This design was run with a modified .lib file in place of the original IHP SG13G2 PDK's. Gate delays, capacitances and power were changed (see the excerpt below), so these are not the results of the original IHP SG13G2. The PDK's .lef, .gds and wire RC files are unchanged.

<file path="config.mk">
export PLATFORM = ihp-sg13g2
export DESIGN_NAME = axi_lite_single_master
export DESIGN_NICKNAME = d
export VERILOG_FILES = /design/src/rtl/axi_lite_single_master.sv
export SDC_FILE = /design/constraint.sdc
export NUM_CORES = 1
export LEC_CHECK = 0
export BUFFER_PORTS_ARGS = -buffer_cell sg13g2_buf_2
export CORE_UTILIZATION = 53
export CTS_BUF_LIST = sg13g2_buf_4
export DETAILED_ROUTE_END_ITERATION = 16
export HOLD_SLACK_MARGIN = 0.06
export LIB_FILES = /design/modified/sg13g2_stdcell_typ_1p20V_25C.lib
export PLACE_DENSITY = 0.95
export REMOVE_ABC_BUFFERS = 1
export SKIP_LAST_GASP = 1
export SLEW_MARGIN = 0
export SYNTH_ARGS = -nofsm -noshare
export SYNTH_HDL_FRONTEND = slang
export SYNTH_SLANG_ARGS = --single-unit
</file>
<file path="constraint.sdc">
create_clock -name M_AXI_ACLK -period 3.7 [get_ports M_AXI_ACLK]
set_input_delay 0.555 -clock M_AXI_ACLK [delete_from_list [all_inputs] [get_ports M_AXI_ACLK]]
set_output_delay 0.555 -clock M_AXI_ACLK [all_outputs]
set_load 0.05 [all_outputs]
</file>
<file path="src/rtl/axi_lite_single_master.sv">
// Single-outstanding AXI4-Lite master: one local register command in, one response out.
// Optional watchdog: define AXI_MASTER_TIMEOUT_EN to abort stalled transactions after TIMEOUT_CYCLES.
module axi_lite_single_master #(
  parameter int C_M_AXI_DATA_WIDTH = 32,
  parameter int C_M_AXI_ADDR_WIDTH = 9,
  parameter int TIMEOUT_CYCLES     = 1024
) (
  input  logic                            M_AXI_ACLK,
  input  logic                            M_AXI_ARESET,
  input  logic                            cmd_valid,
  output logic                            cmd_ready,
  input  logic                            cmd_write,
  input  logic [C_M_AXI_ADDR_WIDTH-1:0]   cmd_addr,
  input  logic [C_M_AXI_DATA_WIDTH-1:0]   cmd_wdata,
  input  logic [C_M_AXI_DATA_WIDTH/8-1:0] cmd_wstrb,
  output logic                            rsp_valid,
  input  logic                            rsp_ready,
  output logic [C_M_AXI_DATA_WIDTH-1:0]   rsp_rdata,
  output logic [1:0]                      rsp_resp,
  output logic                            rsp_timeout,
  output logic [C_M_AXI_ADDR_WIDTH-1:0]   M_AXI_AWADDR,
  output logic [2:0]                      M_AXI_AWPROT,
  output logic                            M_AXI_AWVALID,
  input  logic                            M_AXI_AWREADY,
  output logic [C_M_AXI_DATA_WIDTH-1:0]   M_AXI_WDATA,
  output logic [C_M_AXI_DATA_WIDTH/8-1:0] M_AXI_WSTRB,
  output logic                            M_AXI_WVALID,
  input  logic                            M_AXI_WREADY,
  input  logic [1:0]                      M_AXI_BRESP,
  input  logic                            M_AXI_BVALID,
  output logic                            M_AXI_BREADY,
  output logic [C_M_AXI_ADDR_WIDTH-1:0]   M_AXI_ARADDR,
  output logic [2:0]                      M_AXI_ARPROT,
  output logic                            M_AXI_ARVALID,
  input  logic                            M_AXI_ARREADY,
  input  logic [C_M_AXI_DATA_WIDTH-1:0]   M_AXI_RDATA,
  input  logic [1:0]                      M_AXI_RRESP,
  input  logic                            M_AXI_RVALID,
  output logic                            M_AXI_RREADY
);

  typedef enum logic [2:0] {
    ST_IDLE, ST_WRITE, ST_WRESP, ST_READ, ST_RRESP, ST_DONE
  } state_t;

  state_t state_reg, state_next;

  logic awvalid_reg, awvalid_next, wvalid_reg, wvalid_next, bready_reg, bready_next;
  logic arvalid_reg, arvalid_next, rready_reg, rready_next;
  logic [C_M_AXI_ADDR_WIDTH-1:0]   addr_reg, addr_next;
  logic [C_M_AXI_DATA_WIDTH-1:0]   wdata_reg, wdata_next;
  logic [C_M_AXI_DATA_WIDTH/8-1:0] wstrb_reg, wstrb_next;
  logic                            rsp_valid_reg, rsp_valid_next;
  logic [C_M_AXI_DATA_WIDTH-1:0]   rsp_rdata_reg, rsp_rdata_next;
  logic [1:0]                      rsp_resp_reg, rsp_resp_next;
  logic                            rsp_timeout_reg, rsp_timeout_next;

  logic b_hs, r_hs, ar_hs, aw_pending, w_pending, timeout_hit;

  assign b_hs       = bready_reg && M_AXI_BVALID;
  assign r_hs       = rready_reg && M_AXI_RVALID;
  assign ar_hs      = arvalid_reg && M_AXI_ARREADY;
  assign aw_pending = awvalid_reg && !M_AXI_AWREADY;
  assign w_pending  = wvalid_reg && !M_AXI_WREADY;

`ifdef AXI_MASTER_TIMEOUT_EN
  localparam int TimerW = $clog2(TIMEOUT_CYCLES + 1);
  logic [TimerW-1:0] timer_reg;
  logic              busy;

  assign busy = (state_reg == ST_WRITE) || (state_reg == ST_WRESP) ||
                (state_reg == ST_READ)  || (state_reg == ST_RRESP);

  always_ff @(posedge M_AXI_ACLK or posedge M_AXI_ARESET) begin
    if (M_AXI_ARESET)  timer_reg <= '0;
    else if (busy)     timer_reg <= timer_reg + 1'b1;
    else               timer_reg <= '0;
  end

  // Fires on the edge where the count would reach TIMEOUT_CYCLES.
  assign timeout_hit = busy && (timer_reg == TimerW'(TIMEOUT_CYCLES - 1));
`else
  assign timeout_hit = 1'b0;
`endif

  always_ff @(posedge M_AXI_ACLK or posedge M_AXI_ARESET) begin
    if (M_AXI_ARESET) state_reg <= ST_IDLE;
    else              state_reg <= state_next;
  end

  // Completing handshakes take priority over the watchdog in the same cycle.
  always_comb begin
    state_next = state_reg;
    case (state_reg)
      ST_IDLE:  if (cmd_valid) state_next = cmd_write ? ST_WRITE : ST_READ;
      ST_WRITE: if (b_hs || timeout_hit)        state_next = ST_DONE;
                else if (!aw_pending && !w_pending) state_next = ST_WRESP;
      ST_WRESP: if (b_hs || timeout_hit)        state_next = ST_DONE;
      ST_READ:  if (r_hs || timeout_hit)        state_next = ST_DONE;
                else if (ar_hs)                 state_next = ST_RRESP;
      ST_RRESP: if (r_hs || timeout_hit)        state_next = ST_DONE;
      ST_DONE:  if (rsp_ready)                  state_next = ST_IDLE;
      default:                                  state_next = ST_IDLE;
    endcase
  end

  always_comb begin
    awvalid_next     = awvalid_reg;
    wvalid_next      = wvalid_reg;
    bready_next      = bready_reg;
    arvalid_next     = arvalid_reg;
    rready_next      = rready_reg;
    addr_next        = addr_reg;
    wdata_next       = wdata_reg;
    wstrb_next       = wstrb_reg;
    rsp_valid_next   = rsp_valid_reg;
    rsp_rdata_next   = rsp_rdata_reg;
    rsp_resp_next    = rsp_resp_reg;
    rsp_timeout_next = rsp_timeout_reg;
    case (state_reg)
      ST_IDLE: if (cmd_valid) begin
        addr_next    = cmd_addr;
        wdata_next   = cmd_wdata;
        wstrb_next   = cmd_wstrb;
        awvalid_next = cmd_write;
        wvalid_next  = cmd_write;
        bready_next  = cmd_write;
        arvalid_next = !cmd_write;
        rready_next  = !cmd_write;
      end
      ST_WRITE, ST_WRESP: begin
        awvalid_next = aw_pending;
        wvalid_next  = w_pending;
      end
      ST_READ, ST_RRESP: arvalid_next = arvalid_reg && !M_AXI_ARREADY;
      ST_DONE: if (rsp_ready) rsp_valid_next = 1'b0;
      default: ;
    endcase
    if (state_reg != ST_DONE && state_next == ST_DONE) begin
      awvalid_next   = 1'b0;
      wvalid_next    = 1'b0;
      bready_next    = 1'b0;
      arvalid_next   = 1'b0;
      rready_next    = 1'b0;
      rsp_valid_next = 1'b1;
      if (b_hs) begin
        rsp_rdata_next   = '0;
        rsp_resp_next    = M_AXI_BRESP;
        rsp_timeout_next = 1'b0;
      end else if (r_hs) begin
        rsp_rdata_next   = M_AXI_RDATA;
        rsp_resp_next    = M_AXI_RRESP;
        rsp_timeout_next = 1'b0;
      end else begin
        rsp_rdata_next   = '0;
        rsp_resp_next    = 2'b10;
        rsp_timeout_next = 1'b1;
      end
    end
  end

  always_ff @(posedge M_AXI_ACLK or posedge M_AXI_ARESET) begin
    if (M_AXI_ARESET) begin
      awvalid_reg     <= 1'b0;
      wvalid_reg      <= 1'b0;
      bready_reg      <= 1'b0;
      arvalid_reg     <= 1'b0;
      rready_reg      <= 1'b0;
      addr_reg        <= '0;
      wdata_reg       <= '0;
      wstrb_reg       <= '0;
      rsp_valid_reg   <= 1'b0;
      rsp_rdata_reg   <= '0;
      rsp_resp_reg    <= 2'b00;
      rsp_timeout_reg <= 1'b0;
    end else begin
      awvalid_reg     <= awvalid_next;
      wvalid_reg      <= wvalid_next;
      bready_reg      <= bready_next;
      arvalid_reg     <= arvalid_next;
      rready_reg      <= rready_next;
      addr_reg        <= addr_next;
      wdata_reg       <= wdata_next;
      wstrb_reg       <= wstrb_next;
      rsp_valid_reg   <= rsp_valid_next;
      rsp_rdata_reg   <= rsp_rdata_next;
      rsp_resp_reg    <= rsp_resp_next;
      rsp_timeout_reg <= rsp_timeout_next;
    end
  end

  // cmd_ready is the only combinational output; it is held low while reset is asserted.
  assign cmd_ready     = (state_reg == ST_IDLE) && !M_AXI_ARESET;
  assign rsp_valid     = rsp_valid_reg;
  assign rsp_rdata     = rsp_rdata_reg;
  assign rsp_resp      = rsp_resp_reg;
  assign rsp_timeout   = rsp_timeout_reg;
  assign M_AXI_AWADDR  = addr_reg;
  assign M_AXI_ARADDR  = addr_reg;
  assign M_AXI_AWPROT  = 3'b000;
  assign M_AXI_ARPROT  = 3'b000;
  assign M_AXI_AWVALID = awvalid_reg;
  assign M_AXI_WDATA   = wdata_reg;
  assign M_AXI_WSTRB   = wstrb_reg;
  assign M_AXI_WVALID  = wvalid_reg;
  assign M_AXI_BREADY  = bready_reg;
  assign M_AXI_ARVALID = arvalid_reg;
  assign M_AXI_RREADY  = rready_reg;

endmodule
</file>
<file path="ihp-sg13g2_excerpts/config.mk">
# Excerpt of ihp-sg13g2/config.mk
# The design's config.mk overrides what is set with ?=.
export DONT_USE_CELLS += \
sg13g2_lgcp_1 \
sg13g2_sighold \
sg13g2_slgcp_1 \
sg13g2_dfrbp_2
export IO_PLACER_V ?= Metal2
export IO_PLACER_H ?= Metal3
export MIN_ROUTING_LAYER    ?= Metal2
export MAX_ROUTING_LAYER    ?= Metal5
</file>
<file path="ihp-sg13g2_excerpts/tech.lef">
# Excerpt of ihp-sg13g2/lef/sg13g2_tech.lef
LAYER Metal2
  TYPE ROUTING ;
  DIRECTION VERTICAL ;
  PITCH 0.48 ;
  WIDTH 0.20 ;
END Metal2
LAYER Metal3
  TYPE ROUTING ;
  DIRECTION HORIZONTAL ;
  PITCH 0.42 ;
  WIDTH 0.20 ;
END Metal3
LAYER Metal4
  TYPE ROUTING ;
  DIRECTION VERTICAL ;
  PITCH 0.48 ;
  WIDTH 0.20 ;
END Metal4
LAYER Metal5
  TYPE ROUTING ;
  DIRECTION HORIZONTAL ;
  PITCH 0.42 ;
  WIDTH 0.20 ;
END Metal5
# Excerpt of ihp-sg13g2/lef/sg13g2_stdcell.lef
SITE CoreSite
  CLASS CORE ;
  SIZE 0.48 BY 3.78 ;
END CoreSite
</file>
<file path="ihp-sg13g2_excerpts/setRC.tcl">
# Excerpt of ihp-sg13g2/setRC.tcl
# Resistance in kohm and capacitance in pF, per um of wire. Final timing uses extracted values instead.
set_layer_rc -layer Metal2 -resistance 2.53519E-03 -capacitance 1.69121E-04
set_layer_rc -layer Metal3 -resistance 1.54329E-03 -capacitance 1.82832E-04
set_layer_rc -layer Metal4 -resistance 6.31424E-04 -capacitance 1.66454E-04
set_layer_rc -layer Metal5 -resistance 6.84051E-04 -capacitance 8.57431E-05
set_wire_rc -signal -resistance 2.07259E-03 -capacitance 1.73072E-04
set_wire_rc -clock -resistance 2.48603E-03 -capacitance 1.44812E-04
</file>
<file path="ihp-sg13g2_excerpts/modified/cells.lib">
/* modified .lib (not the original values) */
/* An excerpt, not the whole library; the values are the modified ones that the flow read. Cells:
   for some kinds of gate, the type with the most total area after synthesis (run 1). It also covers
   part of the worst setup path after layout (run 1). Some of that path's arcs have their delay
   table, with only the index points near the path's slews and loads. The other tables are samples,
   cut to their first index points. Everything else is left out. */
/* /design/modified/sg13g2_stdcell_typ_1p20V_25C.lib (modified) */
library (sg13g2_stdcell_typ_1p20V_25C) {
  delay_model : table_lookup;
  capacitive_load_unit (1,pf);
  leakage_power_unit : "1pW";
  time_unit : "1ns";
  voltage_unit : "1V";
  nom_voltage : 1.2;
  power_lut_template (POWER_7x7ds1) {
    variable_1 : input_transition_time;
    variable_2 : total_output_net_capacitance;
  }
  lu_table_template (TIMING_DELAY_7x7ds1) {
    variable_1 : input_net_transition;
    variable_2 : total_output_net_capacitance;
  }
  power_lut_template (passive_POWER_7x1ds1) {
    variable_1 : input_transition_time;
  }
  cell (sg13g2_a22oi_1) {
    area : 10.8486;
    cell_leakage_power : 136.088;
    pin (Y) {
      direction : "output";
      function : "!((A1*A2)+(B1*B2))";
      timing () {
        related_pin : "A1";
        timing_sense : negative_unate;
        timing_type : combinational;
        cell_rise (TIMING_DELAY_7x7ds1) {
          index_1 ("0.0186, 0.0966, 0.174");
          index_2 ("0.001, 0.0234, 0.039");
          values ( \
            "0.0346082, 0.118752, 0.176474", \
            "0.0524979, 0.140068, 0.198029", \
            "0.0631363, 0.157811, 0.21629" \
          );
        }
      }
    }
    pin (A1) {
      direction : "input";
      capacitance : 0.00279325;
      rise_capacitance : 0.00277251;
      fall_capacitance : 0.00281399;
    }
    pin (A2) {
      direction : "input";
      capacitance : 0.00278612;
      rise_capacitance : 0.00283235;
      fall_capacitance : 0.0027399;
    }
    pin (B1) {
      direction : "input";
      capacitance : 0.00273408;
      rise_capacitance : 0.00285754;
      fall_capacitance : 0.00261063;
    }
    pin (B2) {
      direction : "input";
      capacitance : 0.00271385;
      rise_capacitance : 0.00277091;
      fall_capacitance : 0.0026568;
    }
  }
  cell (sg13g2_and2_1) {
    area : 9.072;
    cell_leakage_power : 92.1987;
    pin (X) {
      direction : "output";
      function : "(A*B)";
      timing () {
        related_pin : "A";
        timing_sense : positive_unate;
        timing_type : combinational;
        cell_rise (TIMING_DELAY_7x7ds1) {
          index_1 ("0.0186, 0.0966, 0.174");
          index_2 ("0.001, 0.0234, 0.039");
          values ( \
            "0.0450823, 0.0918558, 0.121574", \
            "0.0669713, 0.114407, 0.144073", \
            "0.0813355, 0.129333, 0.159153" \
          );
        }
      }
      internal_power () {
        related_pin : "B";
        rise_power (POWER_7x7ds1) {
          index_1 ("0.0186, 0.0966");
          index_2 ("0.001, 0.0234, 0.039");
          values ( \
            "0.00572132, 0.006016, 0.00601772", \
            "0.00554082, 0.0058046, 0.00587514" \
          );
        }
      }
    }
    pin (A) {
      direction : "input";
      capacitance : 0.00211032;
      rise_capacitance : 0.00211183;
      fall_capacitance : 0.00210881;
    }
    pin (B) {
      direction : "input";
      capacitance : 0.00210498;
      rise_capacitance : 0.00214928;
      fall_capacitance : 0.00206067;
    }
  }
  cell (sg13g2_buf_16) {
    area : 45.36;
    cell_leakage_power : 1371.54;
    pin (X) {
      direction : "output";
      function : "A";
    }
    pin (A) {
      direction : "input";
      capacitance : 0.0132989;
      rise_capacitance : 0.0135219;
      fall_capacitance : 0.0130759;
    }
  }
  cell (sg13g2_buf_2) {
    area : 9.072;
    pin (X) {
      direction : "output";
      function : "A";
      timing () {
        related_pin : "A";
        timing_sense : positive_unate;
        timing_type : combinational;
        cell_rise (TIMING_DELAY_7x7ds1) {
          index_1 ("0.0186, 0.0966");
          index_2 ("0.001, 0.0468, 0.078");
          values ( \
            "0.0364444, 0.0820313, 0.110479", \
            "0.0607805, 0.10707, 0.135486" \
          );
        }
        cell_fall (TIMING_DELAY_7x7ds1) {
          index_1 ("0.0186, 0.0966");
          index_2 ("0.001, 0.0468");
          values ( \
            "0.039681, 0.0796692", \
            "0.0632637, 0.104097" \
          );
        }
      }
    }
    pin (A) {
      direction : "input";
      capacitance : 0.00204302;
      rise_capacitance : 0.00207714;
      fall_capacitance : 0.00200891;
    }
  }
  cell (sg13g2_dfrbpq_1) {
    area : 48.9888;
    cell_leakage_power : 500.306;
    pin (Q) {
      direction : "output";
      function : "IQ";
      timing () {
        related_pin : "CLK";
        timing_sense : non_unate;
        timing_type : rising_edge;
        cell_rise (TIMING_DELAY_7x7ds1) {
          index_1 ("0.0186, 0.0966, 0.174");
          index_2 ("0.001, 0.0234, 0.039");
          values ( \
            "0.0875347, 0.124071, 0.148328", \
            "0.108574, 0.145433, 0.169755", \
            "0.122949, 0.15974, 0.184056" \
          );
        }
      }
    }
    pin (CLK) {
      direction : "input";
      capacitance : 0.00274198;
      rise_capacitance : 0.00293966;
      fall_capacitance : 0.00251136;
      internal_power () {
        rise_power (passive_POWER_7x1ds1) {
          index_1 ("0.0186, 0.0966");
          values ( \
            "0.00850604, 0.00820859" \
          );
        }
      }
    }
    pin (D) {
      direction : "input";
      capacitance : 0.00140542;
      rise_capacitance : 0.00139543;
      fall_capacitance : 0.00141542;
    }
    pin (RESET_B) {
      direction : "input";
      capacitance : 0.00503579;
      rise_capacitance : 0.00504562;
      fall_capacitance : 0.0050276;
    }
    ff (IQ,IQN) {
      clear : "RESET_B'";
      clocked_on : "CLK";
      next_state : "D";
    }
  }
  cell (sg13g2_inv_1) {
    area : 5.4432;
    cell_leakage_power : 40.322;
    pin (Y) {
      direction : "output";
      function : "!(A)";
      timing () {
        related_pin : "A";
        timing_sense : negative_unate;
        timing_type : combinational;
        cell_rise (TIMING_DELAY_7x7ds1) {
          index_1 ("0.0186, 0.0966, 0.174");
          index_2 ("0.001, 0.0234, 0.039");
          values ( \
            "0.0131614, 0.054334, 0.0820077", \
            "0.0254934, 0.0815226, 0.110299", \
            "0.031654, 0.103059, 0.135192" \
          );
        }
      }
    }
    pin (A) {
      direction : "input";
      capacitance : 0.00217926;
      rise_capacitance : 0.00221859;
      fall_capacitance : 0.00213994;
    }
  }
  cell (sg13g2_mux2_1) {
    area : 18.144;
    cell_leakage_power : 216.778;
    pin (X) {
      direction : "output";
      function : "(!S*A0)+(S*A1)";
      timing () {
        related_pin : "A0";
        timing_sense : positive_unate;
        timing_type : combinational;
        cell_rise (TIMING_DELAY_7x7ds1) {
          index_1 ("0.0186, 0.0966");
          index_2 ("0.001, 0.0234");
          values ( \
            "0.0521009, 0.0986729", \
            "0.0755211, 0.122313" \
          );
        }
      }
      internal_power () {
        related_pin : "S";
        rise_power (POWER_7x7ds1) {
          index_1 ("0.0186, 0.0966, 0.174");
          index_2 ("0.001, 0.0234");
          values ( \
            "0.0108921, 0.0113488", \
            "0.0107825, 0.0112161", \
            "0.0107451, 0.0110937" \
          );
        }
      }
    }
    pin (A0) {
      direction : "input";
      capacitance : 0.00225225;
      rise_capacitance : 0.00228664;
      fall_capacitance : 0.00221784;
    }
    pin (A1) {
      direction : "input";
      capacitance : 0.00233653;
      rise_capacitance : 0.00237079;
      fall_capacitance : 0.00230228;
    }
    pin (S) {
      direction : "input";
      capacitance : 0.00409075;
      rise_capacitance : 0.00412824;
      fall_capacitance : 0.00405326;
    }
  }
  cell (sg13g2_nand2_1) {
    area : 7.2576;
    cell_leakage_power : 81.2456;
    pin (Y) {
      direction : "output";
      function : "!(A*B)";
      timing () {
        related_pin : "A";
        timing_sense : negative_unate;
        timing_type : combinational;
        cell_rise (TIMING_DELAY_7x7ds1) {
          index_1 ("0.0186, 0.0966, 0.174");
          index_2 ("0.001, 0.0234");
          values ( \
            "0.0140852, 0.0538534", \
            "0.0270975, 0.0802981", \
            "0.0335912, 0.101251" \
          );
        }
      }
    }
    pin (A) {
      direction : "input";
      capacitance : 0.00277049;
      rise_capacitance : 0.00281053;
      fall_capacitance : 0.00273045;
    }
    pin (B) {
      direction : "input";
      capacitance : 0.002859;
      rise_capacitance : 0.00297219;
      fall_capacitance : 0.00274579;
    }
  }
  cell (sg13g2_nor2b_1) {
    area : 9.072;
    cell_leakage_power : 106.812;
    pin (Y) {
      direction : "output";
      function : "!(A+!B_N)";
    }
    pin (A) {
      direction : "input";
      capacitance : 0.00251419;
      rise_capacitance : 0.00257775;
      fall_capacitance : 0.00245064;
    }
    pin (B_N) {
      direction : "input";
      capacitance : 0.0019487;
      rise_capacitance : 0.00197467;
      fall_capacitance : 0.00192274;
    }
  }
  cell (sg13g2_nor3_1) {
    area : 9.072;
    pin (Y) {
      direction : "output";
      function : "!(A+B+C)";
      timing () {
        related_pin : "B";
        timing_sense : negative_unate;
        timing_type : combinational;
        cell_rise (TIMING_DELAY_7x7ds1) {
          index_1 ("0.0186, 0.0966");
          index_2 ("0.001, 0.0234");
          values ( \
            "0.0577763, 0.218834", \
            "0.0781511, 0.242104" \
          );
        }
      }
    }
    pin (A) {
      direction : "input";
      capacitance : 0.00258944;
      rise_capacitance : 0.00255431;
      fall_capacitance : 0.00262457;
    }
    pin (B) {
      direction : "input";
      capacitance : 0.00259914;
      rise_capacitance : 0.00259088;
      fall_capacitance : 0.00260742;
    }
    pin (C) {
      direction : "input";
      capacitance : 0.00249293;
      rise_capacitance : 0.00255951;
      fall_capacitance : 0.00242635;
    }
  }
  cell (sg13g2_o21ai_1) {
    area : 9.072;
    cell_leakage_power : 122.841;
    pin (Y) {
      direction : "output";
      function : "!((A1+A2)*B1)";
      timing () {
        related_pin : "A1";
        timing_sense : negative_unate;
        timing_type : combinational;
        cell_rise (TIMING_DELAY_7x7ds1) {
          index_1 ("0.0186, 0.0966");
          index_2 ("0.001, 0.0234");
          values ( \
            "0.043447, 0.145358", \
            "0.0619764, 0.166421" \
          );
        }
      }
    }
    pin (A1) {
      direction : "input";
      capacitance : 0.00360756;
      rise_capacitance : 0.00370667;
      fall_capacitance : 0.00350844;
    }
    pin (A2) {
      direction : "input";
      capacitance : 0.00357444;
      rise_capacitance : 0.00377447;
      fall_capacitance : 0.00337442;
    }
    pin (B1) {
      direction : "input";
      capacitance : 0.0034343;
      rise_capacitance : 0.00353059;
      fall_capacitance : 0.00333801;
    }
  }
  cell (sg13g2_or2_2) {
    area : 10.8864;
    cell_leakage_power : 110.959;
    pin (X) {
      direction : "output";
      function : "(A+B)";
      timing () {
        related_pin : "A";
        timing_sense : positive_unate;
        timing_type : combinational;
        cell_rise (TIMING_DELAY_7x7ds1) {
          index_1 ("0.0186, 0.0966");
          index_2 ("0.001, 0.0468");
          values ( \
            "0.0379491, 0.0787666", \
            "0.0616295, 0.102885" \
          );
        }
      }
    }
    pin (A) {
      direction : "input";
      capacitance : 0.00201399;
      rise_capacitance : 0.00200438;
      fall_capacitance : 0.00202361;
    }
    pin (B) {
      direction : "input";
      capacitance : 0.00187258;
      rise_capacitance : 0.00191554;
      fall_capacitance : 0.0018296;
    }
  }
  cell (sg13g2_tielo) {
    area : 7.2576;
    cell_leakage_power : 41.0721;
    pin (L_LO) {
      direction : "output";
      function : "0";
    }
  }
  cell (sg13g2_xor2_1) {
    area : 14.5152;
    cell_leakage_power : 101.649;
    pin (X) {
      direction : "output";
      function : "(A^B)";
      timing () {
        related_pin : "A";
        timing_sense : non_unate;
        timing_type : combinational;
        cell_rise (TIMING_DELAY_7x7ds1) {
          index_1 ("0.0186, 0.0966");
          index_2 ("0.001, 0.0234, 0.039");
          values ( \
            "0.0540281, 0.175414, 0.25855", \
            "0.0803524, 0.205866, 0.289273" \
          );
        }
      }
    }
    pin (A) {
      direction : "input";
      capacitance : 0.00545801;
      rise_capacitance : 0.00552297;
      fall_capacitance : 0.00539304;
    }
    pin (B) {
      direction : "input";
      capacitance : 0.00487883;
      rise_capacitance : 0.00495593;
      fall_capacitance : 0.00480173;
    }
  }
}
</file>
The following results are with the modified .lib, not the original.
# Word level (Yosys, flattened, before mapping)
# Index checks and enable logic that the tools add are counted.
# W data, S select, Z words.
[op_classes]
eq_ne = 8
muxes = 31
n_reduce_logical = 30
[ops]
columns = ["cell", "n"]
rows = [
  ["$mux W32", 2],
  ["$mux W3", 8],
  ["$pmux W3 S6", 1],
  ["$mux W1", 14],
  ["$reduce_and A2 Y1", 5],
  ["$eq A3 B3 Y1 const B", 3],
  ["$logic_and A1 B1 Y1", 9],
  ["$reduce_bool A2 Y1", 4],
  ["$logic_not A1 Y1", 7],
  ["$eq A3 B2 Y1 const B", 2],
  ["$mux W2", 3],
  ["$ne A3 B3 Y1 const B", 2],
  ["$pmux W1 S2", 3],
  ["$reduce_bool A3 Y1", 2],
  ["$reduce_or A2 Y1", 2],
  ["$eq A3 B1 Y1 const B", 1],
  ["$logic_not A3 Y1", 1],
]
[totals]
ff_bits = 89
inputBits = 91
output_inout_bits = 102
wordCells = 82

# Logic depth before layout (Yosys ltp)
# Gate-level depths: netlist (run 1).
[depth]
depth_word = 11
ltp_mapped = 8
mapped_depth_nobuf = 5

# Worst setup path after synthesis (run 1)
# No wires, ideal clock.
[synth_timing]
path_kind = "input to output"
from = "input port M_AXI_ARESET"
to = "output port cmd_ready"
t_arrival_ns = 0.957
setup_slack_ns = 2.188
cell_stages = 1
cell_sequence = "nor3_1"
[synth_via]
elab_chain_cells = 2
[synth_lines]
columns = ["item", "line_no", "source"]
rows = [
  ["start, declared", "9", "input logic M_AXI_ARESET,"],
  ["$logic_not A1 Y1", "193", "assign cmd_ready = (state_reg == ST_IDLE) && !M_AXI_ARESET;"],
  ["$logic_and A1 B1 Y1", "193", ""],
  ["end, declared", "11", "output logic cmd_ready,"],
]
# Every way passes these cells.

# Worst setup path after layout (run 1)
# Same ends and word-level chain as after synthesis.

# The excerpt's cells in the synthesized netlist (run 1)
[synth_cell_usage]
columns = ["cell_type", "n", "area_um2"]
rows = [
  ["dfrbpq_1", 89, 4360.0],
  ["mux2_1", 79, 1433.4],
  ["and2_1", 37, 335.7],
  ["buf_16", 6, 272.2],
  ["a22oi_1", 7, 75.9],
  ["nand2_1", 10, 72.6],
  ["o21ai_1", 6, 54.4],
  ["nor2b_1", 5, 45.4],
  ["inv_1", 7, 38.1],
  ["xor2_1", 1, 14.5],
  ["or2_2", 1, 10.9],
  ["buf_2", 1, 9.1],
  ["nor3_1", 1, 9.1],
  ["tielo", 1, 7.3],
  ["types not in the excerpt (14)", 47, 439.1],
  ["total", 298, 7177.5],
]

# Cell delays on the worst setup path of the routed design (run 1)
# With extracted wires. A load is pins plus wire; the timer also models wire resistance, so a delay can differ from the table's value at that load.
[layout_path_start]
path_kind = "input to output"
input_arrival_ns = 0.5550
[layout_arcs]
columns = ["cell_type", "arc", "edges", "input_wire_delay_ns", "in_slew_ns", "load_cap_pF", "arc_delay_ns", "out_arrival_ns"]
rows = [
  ["buf_2", "A->X", "fall->fall", 0.0000, 0.0001, 0.0063, 0.0387, 0.5937],
  ["nor3_1", "B->Y", "fall->rise", 0.0000, 0.0145, 0.0039, 0.0773, 0.6710],
  ["buf_2", "A->X", "rise->rise", 0.0000, 0.0709, 0.0520, 0.1031, 0.7742],
]
[layout_capture]
t_arrival_ns = 0.7748
required_ns = 3.1450
setup_slack_ns = 2.3702

The following results are with the modified .lib, not the original.
==> reports/results.txt, run 1 <==
outcome: finished, violations left
failing checks: max-fanout violations
# IOs: 193
# setup viols final: 0
antenna violations before repair: 0
First-pass DRT Iterations: 4
synth top area cells: dfrbpq_1, mux2_1, and2_1
Cell Pwr Density: 442 mW/mm^2
CORE AREA: 0.0131 sq mm
number of max-cap violations: 0
Psw: 1470 uW
Post-CTS Resized: 0
CP Max Fanout: 2
Lkg Pwr: 0.260 uW
final setup margin: 2370 ps
# Post-CTS Setup Buffers: 0
Nets: 602
count of pins over their slew limit: 0
Startpoint Class: primary input
largest net degree at the start of global routing: 17
Fillers: 573
Worst Hold Class: reg2reg
global-route wire length before repair: 24800 um
top cell type's share of synthesized area: 60.7%
Comb power frac: 47.3%
Metal4 WL: 370 um
slowest cell on the critical path: buf_2
Rel. slew slack: 92.2%
FMAX: 752 MHz
Diodes inserted: 0
WP data arrival: 770 ps
Initial Util: 54.7%
Tmin final: 1330 ps
Mapped Area: 0.00718 sq mm
Setup Crit Path Kind: in2out
cells along the critical path: buf_2 -> nor3_1 -> buf_2
area of the multi-input gates: 0.00229 sq mm
commonest non-fill, non-tap cell in the layout: buf_2
Hold Buf Count CTS: 0
Area Growth Syn to Fin: 25.6%
die area: 0.0229 sq mm
Flop pwr share: 39.9%
kind of end point of the critical path: output port
total area of sequential cells: 0.00436 sq mm
routability congestion estimate from global placement: 0.634
Yosys warning count: 1
Pint: 2510 uW
Yosys reg bits: 89
Port Buf Inserts: 186
Routed WL per cell: 32.0 um
RSZ-0062 raised after global routing: false
CTS H-tree depth: 4
Layout Skew: 4.52 ps
syn_area_per_cell: 24.1 sq um
CP most frequent cell: buf_2
clock tree sinks: 89
Tapcells: 0
hpwl dp: 13500 um
Core Util, Final: 68.7%
Root Buffer: buf_4
synthesized instance count: 298
final hold violations: 0
pre-CTS setup slack: 2280 ps
synth unique cells: 28
total power: 3990 uW
DR vias: 2944
Max Root-Sink Buffers: 2
Clock power frac: 12.8%
Total Wirelength: 16500 um
vias in the first global route: 3193
drt drc: 0
remaining antenna violation count after routing: 0
WP data required: 3140 ps
Congestion Overflow GR: 0
Num CTS Buffers: 17
Via-to-Cell Ratio: 5.71
Die Ht: 151 um
Worst path max stage delay: 100 ps
max-fanout violation count: 1
Metal2 WL: 8180 um
Metal3 WL: 7950 um
CTS tree: done
Worst Tran Pin Value: 194 ps
DRT iter0 DRCs: 191
Switching Share: 37.0%
worst skew pair latency: 160 ps
number of cell rows: 30
ratio of cells with drive above 1 in the final layout: 41.1%
sequential-to-total area share from yosys stat: 60.7%
Worst-path clk slew: 30 ps
period utilization: 35.9%
Total GRT Usage: 9.76%
commonest cells after routing, fill and taps aside: buf_2, dfrbpq_1, mux2_1
Die X: 151 um
Fin Setup TNS: 0 ps
post-synth top area cell: dfrbpq_1
VDD IR max: 8.55 mV
## final cells by class
class	instances	share of cell area, %
tie cells	6	0.483
multi-input cells	169	25.4
inverters	7	0.423
flip-flops and latches	89	48.4
clock buffers	24	3.86
repair buffers	221	21.5
## metrics by stage
stage / cell area [sq um] / hold slack [ps] / instances
finish: 9020 / 169 / 516
global placement: 8670 / 161 / 492
floorplan: 6730 / 195 / 271
detailed placement: 8670 / 165 / 492
global route: 9020 / 187 / 516
CTS: 9020 / 170 / 516
## path summary, 6_finish.rpt
kind,from,to,slack (ps),cells past startpoint
setup / recovery,M_AXI_ARESET,cmd_ready,2370,3
hold / removal,rsp_timeout,rsp_timeout,170,1
setup reg to reg,state_reg[0],rsp_rdata[12],2610,8
hold reg to reg,rsp_timeout,rsp_timeout,170,1
max in group asynchronous,M_AXI_ARESET,M_AXI_ARADDR[4],2500,7
min in group asynchronous,M_AXI_ARESET,M_AXI_WDATA[7],560,2
## power groups by stage
| stage | clock (uW) | sequential (uW) | combinational [uW] |
|---|---|---|---|
| global route | 562 | 1630 | 1970 |
| detailed placement | 0 | 1590 | 1880 |
| global placement | 0 | 1570 | 1850 |
| finish | 511 | 1590 | 1890 |
| floorplan | 0 | 2290 | 555 |
| CTS | 520 | 1590 | 1890 |
## cell usage after synthesis (all sizes together)
cell type and count:
a21o 3, a21oi 5, a221oi 1, a22oi 7, and2 37, and3 1, buf 32, dfrbpq 89
inv 7, mux2 80, nand2 10, nand2b 1, nand3 4, nand3b 1, nor2 2, nor2b 5
nor3 1, nor4 2, o21ai 6, or2 2, tielo 1, xor2 1
## cell families (layout without fill, tap and decap cells)
group,after synthesis,in the layout,synth area share [%]
XOR/XNOR,1,1,0.202
AND/OR/NAND/NOR,66,66,8.22
multiplexers,80,80,20.2
buffers and inverters,39,252,7.31
flip-flops,89,89,60.7
other,1,6,0.101
AO/OA/AOI/OAI,22,22,3.18
## layer usage
| metal | vias up | global-route usage (%) | part of all wire [%] |
|---|---|---|---|
| Metal5 | - | 0 | 0 |
| Metal4 | 0 | 0 | 2.2 |
| Metal3 | 79 | 16.2 | 48 |
| Metal2 | 1361 | 23.6 | 50 |
| Metal1 | 1504 | - | - |
## worst max-delay path: cells and delay by family
family                 cells  cell delay, ps
and+or+nand+nor            1              80
buffers and inverters      2             140
(Power assumes the default switching activity.)
==> inputs of run 2 (changes only) <==
--- a/config.mk
+++ b/config.mk
@@ -6,12 +6,12 @@
 export NUM_CORES = 1
 export LEC_CHECK = 0
 export BUFFER_PORTS_ARGS = -buffer_cell sg13g2_buf_2
-export CORE_UTILIZATION = 53
+export CORE_UTILIZATION = 45
 export CTS_BUF_LIST = sg13g2_buf_4
 export DETAILED_ROUTE_END_ITERATION = 16
 export HOLD_SLACK_MARGIN = 0.06
 export LIB_FILES = /design/modified/sg13g2_stdcell_typ_1p20V_25C.lib
-export PLACE_DENSITY = 0.95
+export PLACE_DENSITY = 0.89
 export REMOVE_ABC_BUFFERS = 1
 export SKIP_LAST_GASP = 1
 export SLEW_MARGIN = 0
==> constraint.sdc (replaced) <==
create_clock -name M_AXI_ACLK -period 1.05 [get_ports M_AXI_ACLK]
set_input_delay 0.1575 -clock M_AXI_ACLK [delete_from_list [all_inputs] [get_ports M_AXI_ACLK]]
set_output_delay 0.1575 -clock M_AXI_ACLK [all_outputs]
set_load 0.05 [all_outputs]
The following results are with the modified .lib, not the original.
==> run 2 against run 1 <==
Compared with the run above:
- the flow still finishes with violations (max-fanout violations)
- combinational power grew to 3.5 times the previous value
- critical endpoint is now rsp_rdata[30]
- register-to-register slack worse by 2500 ps
- critical path type is now reg2reg
- wire length is 7.6% lower
- largest cell class unchanged
- sequential cell count stayed put
==> reports/results.txt, run 2 (synthesis gave the netlist of run 1 again) <==
outcome: finished, violations left (unchanged)
failing checks: max-fanout violations (unchanged)
remaining antenna violation count after routing: 0 (unchanged)
Lkg Pwr: 0.375 uW (was 0.260 uW)
Port Buf Inserts: 186 (unchanged)
commonest cells after routing, fill and taps aside: buf_2, dfrbpq_1, mux2_1 (unchanged)
Core Util, Final: 58.1% (was 68.7%)
R2R setup slack: 140 ps (was 2610 ps)
Root Buffer: buf_4 (unchanged)
First-pass DRT Iterations: 4 (unchanged)
Total GRT Usage: 7.77% (was 9.76%)
WP data arrival: 1010 ps (was 770 ps)
Nets: 611 (was 602)
drt drc: 0 (unchanged)
die area: 0.0260 sq mm (was 0.0229 sq mm)
Fillers: 769 (was 573)
pre-CTS setup slack: 87.3 ps (was 2280 ps)
clock tree sinks: 89 (unchanged)
Tapcells: 0 (unchanged)
CORE AREA: 0.0157 sq mm (was 0.0131 sq mm)
count of pins over their slew limit: 0 (unchanged)
Fin Setup TNS: 0 ps (unchanged)
number of cell rows: 33 (was 30)
Routed WL per cell: 29.0 um (was 32.0 um)
CTS H-tree depth: 4 (unchanged)
Die X: 161 um (was 151 um)
Rel. slew slack: 93.1% (was 92.2%)
Total Wirelength: 15200 um (was 16500 um)
hpwl dp: 12700 um (was 13500 um)
kind of end point of the critical path: flop (was output port)
vias in the first global route: 3196 (was 3193)
# setup viols final: 0 (unchanged)
WP data required: 1150 ps (was 3140 ps)
Worst Setup SP: state_reg[2] (was M_AXI_ARESET)
Die Ht: 161 um (was 151 um)
ratio of cells with drive above 1 in the final layout: 42.9% (was 41.1%)
Worst Hold Class: in2reg (was reg2reg)
Tmin final: 914 ps
CTS tree: done (unchanged)
worst skew pair latency: 160 ps (about the same)
Metal4 WL: 184 um (was 370 um)
Startpoint Class: flop (was primary input)
total power: 14000 uW (was 3990 uW)
Setup Crit Path Kind: reg2reg (was in2out)
Metal2 WL: 7760 um (was 8180 um)
global-route wire length before repair: 22900 um (was 24800 um)
period utilization: 87.1%
final hold violations: 0 (unchanged)
Worst Tran Pin Value: 174 ps (was 194 ps)
antenna violations before repair: 0 (unchanged)
DR vias: 2904 (was 2944)
FMAX: 1090 MHz
largest net degree at the start of global routing: 17 (unchanged)
Post-CTS Resized: 0 (unchanged)
Cell Pwr Density: 1540 mW/mm^2 (was 442 mW/mm^2)
Area Growth Syn to Fin: 26.9% (was 25.6%)
Diodes inserted: 0 (unchanged)
worst r2r src: state_reg[2] (was state_reg[0])
VDD IR max: 22.3 mV (was 8.55 mV)
RSZ-0062 raised after global routing: false (unchanged)
max-fanout violation count: 1 (unchanged)
routability congestion estimate from global placement: 0.568 (was 0.634)
Worst-path clk slew: 30 ps (about the same)
Num CTS Buffers: 17 (unchanged)
Via-to-Cell Ratio: 5.53 (was 5.71)
Congestion Overflow GR: 0 (unchanged)
final setup margin: 136 ps (was 2370 ps)
worst hold start: cmd_wdata[13] (was rsp_timeout)
DRT iter0 DRCs: 161 (was 191)
# IOs: 193 (unchanged)
Max Root-Sink Buffers: 2 (unchanged)
Initial Util: 45.8% (was 54.7%)
Metal3 WL: 7300 um (was 7950 um)
CP Max Fanout: 8 (was 2)
commonest non-fill, non-tap cell in the layout: buf_2 (unchanged)
number of max-cap violations: 0 (unchanged)
Layout Skew: 4.97 ps (was 4.52 ps)
-- run 2: changes by cell type in the layout (fill, tap and decap cells not counted), sizes merged --
| cell | change |
|---|---|
| buf | +9 |
-- run 2: routing by layer --
layer	track usage, %	part of all wire [%]	vias to the layer above
Metal2	18.4	51	1345
Metal5	0	0	-
Metal4	0.105	1.2	0
Metal3	13.2	48	42
Metal1	-	-	1517
-- run 2: critical path, stage by stage (launching register included) --
cell	delay, ps
dfrbpq_1	140
inv_1	80
nor4_1	180
a221oi_1	60
a22oi_1	60
buf_2	90
buf_1	50
buf_1	60
mux2_2	120
-- run 2: power by group --
part | total [uW] | internal (uW) | switching, uW
registers | 5560 | 5090 | 465
clock network | 1800 | 1090 | 710
logic | 6650 | 2760 | 3890
total | 14000 | 8940 | 5070
-- run 2: per-stage QoR --
step	cell area (sq um)	instances	hold slack (ps)
2_1_floorplan	6730	271	195
3_3_place_gp	8730	498	165
3_5_place_dp	8730	498	163
4_1_cts	9080	522	100
5_1_grt	9110	525	85.2
6_report	9110	525	114
-- run 2: worst paths after layout --
| kind | endpoint | cells after the start |
|---|---|---|
| max | rsp_rdata[30] | 8 |
| min | M_AXI_WDATA[13] | 2 |
| max reg2reg | rsp_rdata[30] | 8 |
| min reg2reg | rsp_timeout | 1 |
| max in group asynchronous | rsp_rdata[7] | 4 |
| min in group asynchronous | M_AXI_WSTRB[1] | 2 |
-- run 2: area by class of cell --
type | instances | area [sq um] | area share (%)
Tie cell | 6 | 43.5 | 0.478
Timing Repair Buffer | 230 | 2030 | 22.3
Multi-Input combinational cell | 169 | 2290 | 25.1
Inverter | 7 | 38.1 | 0.418
Clock buffer | 24 | 348 | 3.83
Sequential cell | 89 | 4360 | 47.9
-- run 2: timing repair --
| item | CTS | global route |
|---|---|---|
| endpoints found under the setup margin | 0 | 8 |
| hold buffers | 0 | 0 |
| setup buffers | 0 | 3 |
==> inputs of run 3 (changes only) <==
--- a/config.mk
+++ b/config.mk
@@ -6,12 +6,15 @@
 export NUM_CORES = 1
 export LEC_CHECK = 0
 export BUFFER_PORTS_ARGS = -buffer_cell sg13g2_buf_2
+export CORE_MARGIN = 20
 export CORE_UTILIZATION = 45
 export CTS_BUF_LIST = sg13g2_buf_4
+export CTS_CLUSTER_SIZE = 4
 export DETAILED_ROUTE_END_ITERATION = 16
 export HOLD_SLACK_MARGIN = 0.06
 export LIB_FILES = /design/modified/sg13g2_stdcell_typ_1p20V_25C.lib
 export PLACE_DENSITY = 0.89
+export RECOVER_POWER = 50
 export REMOVE_ABC_BUFFERS = 1
 export SKIP_LAST_GASP = 1
 export SLEW_MARGIN = 0
The following results are with the modified .lib, not the original.
==> run 3 against run 2 <==
Compared with the run above:
- cell count down 0.95%
- largest power group unchanged
- non-clock buffer count down 5
- critical endpoint is now rsp_rdata[18]
- setup slack worse by 31 ps
- global-route usage up 0.059 points
- power down 1.6%
- combinational power down 3.2%
- register-to-register slack worse by 30 ps
- critical path type unchanged
- first-iteration DRC count down 11%
- the flow still finishes with violations (max-fanout violations)
==> reports/results.txt, run 3 (synthesis gave the netlist of run 1 again) <==
Congestion Overflow GR: 0 (unchanged)
count of pins over their slew limit: 0 (unchanged)
drt drc: 0 (unchanged)
Tapcells: 0 (unchanged)
CTS H-tree depth: 4 (unchanged)
Die Ht: 166 um (was 161 um)
WP data required: 1150 ps (about the same)
# IOs: 193 (unchanged)
outcome: finished, violations left (unchanged)
largest net degree at the start of global routing: 17 (unchanged)
Via-to-Cell Ratio: 5.55 (was 5.53)
Worst Hold Class: in2reg (unchanged)
final hold violations: 0 (unchanged)
Metal3 WL: 7690 um (was 7300 um)
CTS tree: done (unchanged)
Fin Setup TNS: 0 ps (unchanged)
DRT iter0 DRCs: 143 (was 161)
total area of sequential cells: 0.00436 sq mm (unchanged)
ratio of cells with drive above 1 in the final layout: 33.5% (was 42.9%)
Area Growth Syn to Fin: 25.2% (was 26.9%)
Rel. slew slack: 93.5% (was 93.1%)
CP Max Fanout: 7 (was 8)
area of the multi-input gates: 0.00230 sq mm (was 0.00229 sq mm)
commonest cells after routing, fill and taps aside: buf_2, dfrbpq_1, mux2_1 (unchanged)
RSZ-0062 raised after global routing: false (unchanged)
Startpoint Class: flop (unchanged)
R2R setup slack: 100 ps (was 140 ps)
Diodes inserted: 0 (unchanged)
Worst Setup SP: state_reg[0] (was state_reg[2])
max-fanout violation count: 1 (unchanged)
Worst Tran Pin Value: 164 ps (was 174 ps)
VDD IR max: 32.9 mV (was 22.3 mV)
worst skew pair latency: 170 ps (was 160 ps)
Initial Util: 47.2% (was 45.8%)
post-route insts no fill: 520 (was 525)
antenna violations before repair: 0 (unchanged)
Die X: 166 um (was 161 um)
Reg-to-Reg End: rsp_rdata[18] (was rsp_rdata[30])
DP Cell Count: 496 (was 498)
vias in the first global route: 3195 (was 3196)
cell count of the worst reg-to-reg path: 7 (was 8)
commonest non-fill, non-tap cell in the layout: buf_2 (unchanged)
number of cell rows: 32 (was 33)
Num CTS Buffers: 17 (unchanged)
number of max-cap violations: 0 (unchanged)
Port Buf Inserts: 186 (unchanged)
cells along the critical path: xor2_1 -> and2_1 -> a221oi_1 -> a22oi_1 -> buf_2 -> buf_1 -> mux2_1 (was inv_1 -> nor4_1 -> a221oi_1 -> a22oi_1 -> buf_2 -> buf_1 -> buf_1 -> mux2_2)
Tmin final: 945 ps (was 914 ps)
clock tree sinks: 89 (unchanged)
Crit path depth: 7 (was 8)
CORE AREA: 0.0152 sq mm (was 0.0157 sq mm)
remaining antenna violation count after routing: 0 (unchanged)
global-route wire length before repair: 24100 um (was 22900 um)
kind of end point of the critical path: flop (unchanged)
FMAX: 1060 MHz (was 1090 MHz)
First-pass DRT Iterations: 4 (unchanged)
worst r2r src: state_reg[0] (was state_reg[2])
Bufs and invs on worst path: 2 (was 4)
Worst path max stage delay: 160 ps (was 180 ps)
Total GRT Usage: 7.83% (was 7.77%)
Total Wirelength: 16100 um (was 15200 um)
Max Root-Sink Buffers: 2 (unchanged)
Nets: 606 (was 611)
Fillers: 768 (was 769)
WP data arrival: 1050 ps (was 1010 ps)
failing checks: max-fanout violations (unchanged)
Layout Skew: 5.28 ps (was 4.97 ps)
critical path endpoint: rsp_rdata[18] (was rsp_rdata[30])
slowest cell on the critical path: xor2_1 (was nor4_1)
Lkg Pwr: 0.350 uW (was 0.375 uW)
Metal4 WL: 341 um (was 184 um)
Metal2 WL: 8020 um (was 7760 um)
period utilization: 90.0% (was 87.1%)
Root Buffer: buf_4 (unchanged)
Setup Crit Path Kind: reg2reg (unchanged)
# setup viols final: 0 (unchanged)
Cell Pwr Density: 1530 mW/mm^2 (was 1540 mW/mm^2)
routability congestion estimate from global placement: 0.619 (was 0.568)
die area: 0.0277 sq mm (was 0.0260 sq mm)
hpwl dp: 13800 um (was 12700 um)
CP top delay family: buffers and inverters (unchanged)
DR vias: 2887 (was 2904)
Routed WL per cell: 30.9 um (was 29.0 um)
Worst-path clk slew: 30 ps (about the same)
## run 3: cell count changes in the layout (fill, tap and decap cells not counted), sizes merged
cell	before	now
buf	254	249
## run 3: what timing repair did
action,CTS,global route
hold endpoints to repair,0,0
resized for setup,0,1
hold buffers,0,0
setup buffers,0,0
setup endpoints to repair,0,1
## run 3: per-layer routing
metal	GRT usage, %	share of wire [%]	up-vias
Metal1	-	-	1503
Metal2	18.8	50	1320
Metal3	13.1	48	64
Metal4	0.146	2.1	0
Metal5	0	0	-
## run 3: worst min-delay path by stage
stage	start	end	slack, ps	depth (start not counted)
after floorplan	state_reg[2]	state_reg[2]	190	2
after global placement	rsp_timeout	rsp_timeout	170	1
after detailed placement	rsp_timeout	rsp_timeout	170	1
after CTS	cmd_addr[3]	M_AXI_ARADDR[3]	100	2
after global routing	cmd_wdata[17]	M_AXI_WDATA[17]	80	2
final	cmd_addr[4]	M_AXI_ARADDR[4]	110	2
## run 3: final cells by class
type	count	area share, %
inverter	7	0.424
timing repair buffer	225	21.1
tie	6	0.485
sequential	89	48.5
clock buffer	24	3.88
multi-input combinational	169	25.6
## run 3: metrics by stage
step | utilization [%] | hold slack [ps] | setup WS [ps] | area [sq um] | total power (uW)
after floorplan | - | 195 | -250 | 6730 | 10000
after global placement | 57.3 | 167 | 166 | 8720 | 12100
after detailed placement | 57.3 | 167 | 103 | 8720 | 12300
after CTS | 59.6 | 97.6 | 94.4 | 9060 | 14100
after global routing | 59.1 | 81.0 | 42.3 | 8990 | 14400
final | 59.1 | 109 | 105 | 8990 | 13800
## run 3: power by group
| group | internal (uW) | switching (uW) |
|---|---|---|
| clock | 1090 | 694 |
| combinational | 2520 | 3920 |
| sequential | 5090 | 471 |
| total | 8700 | 5090 |
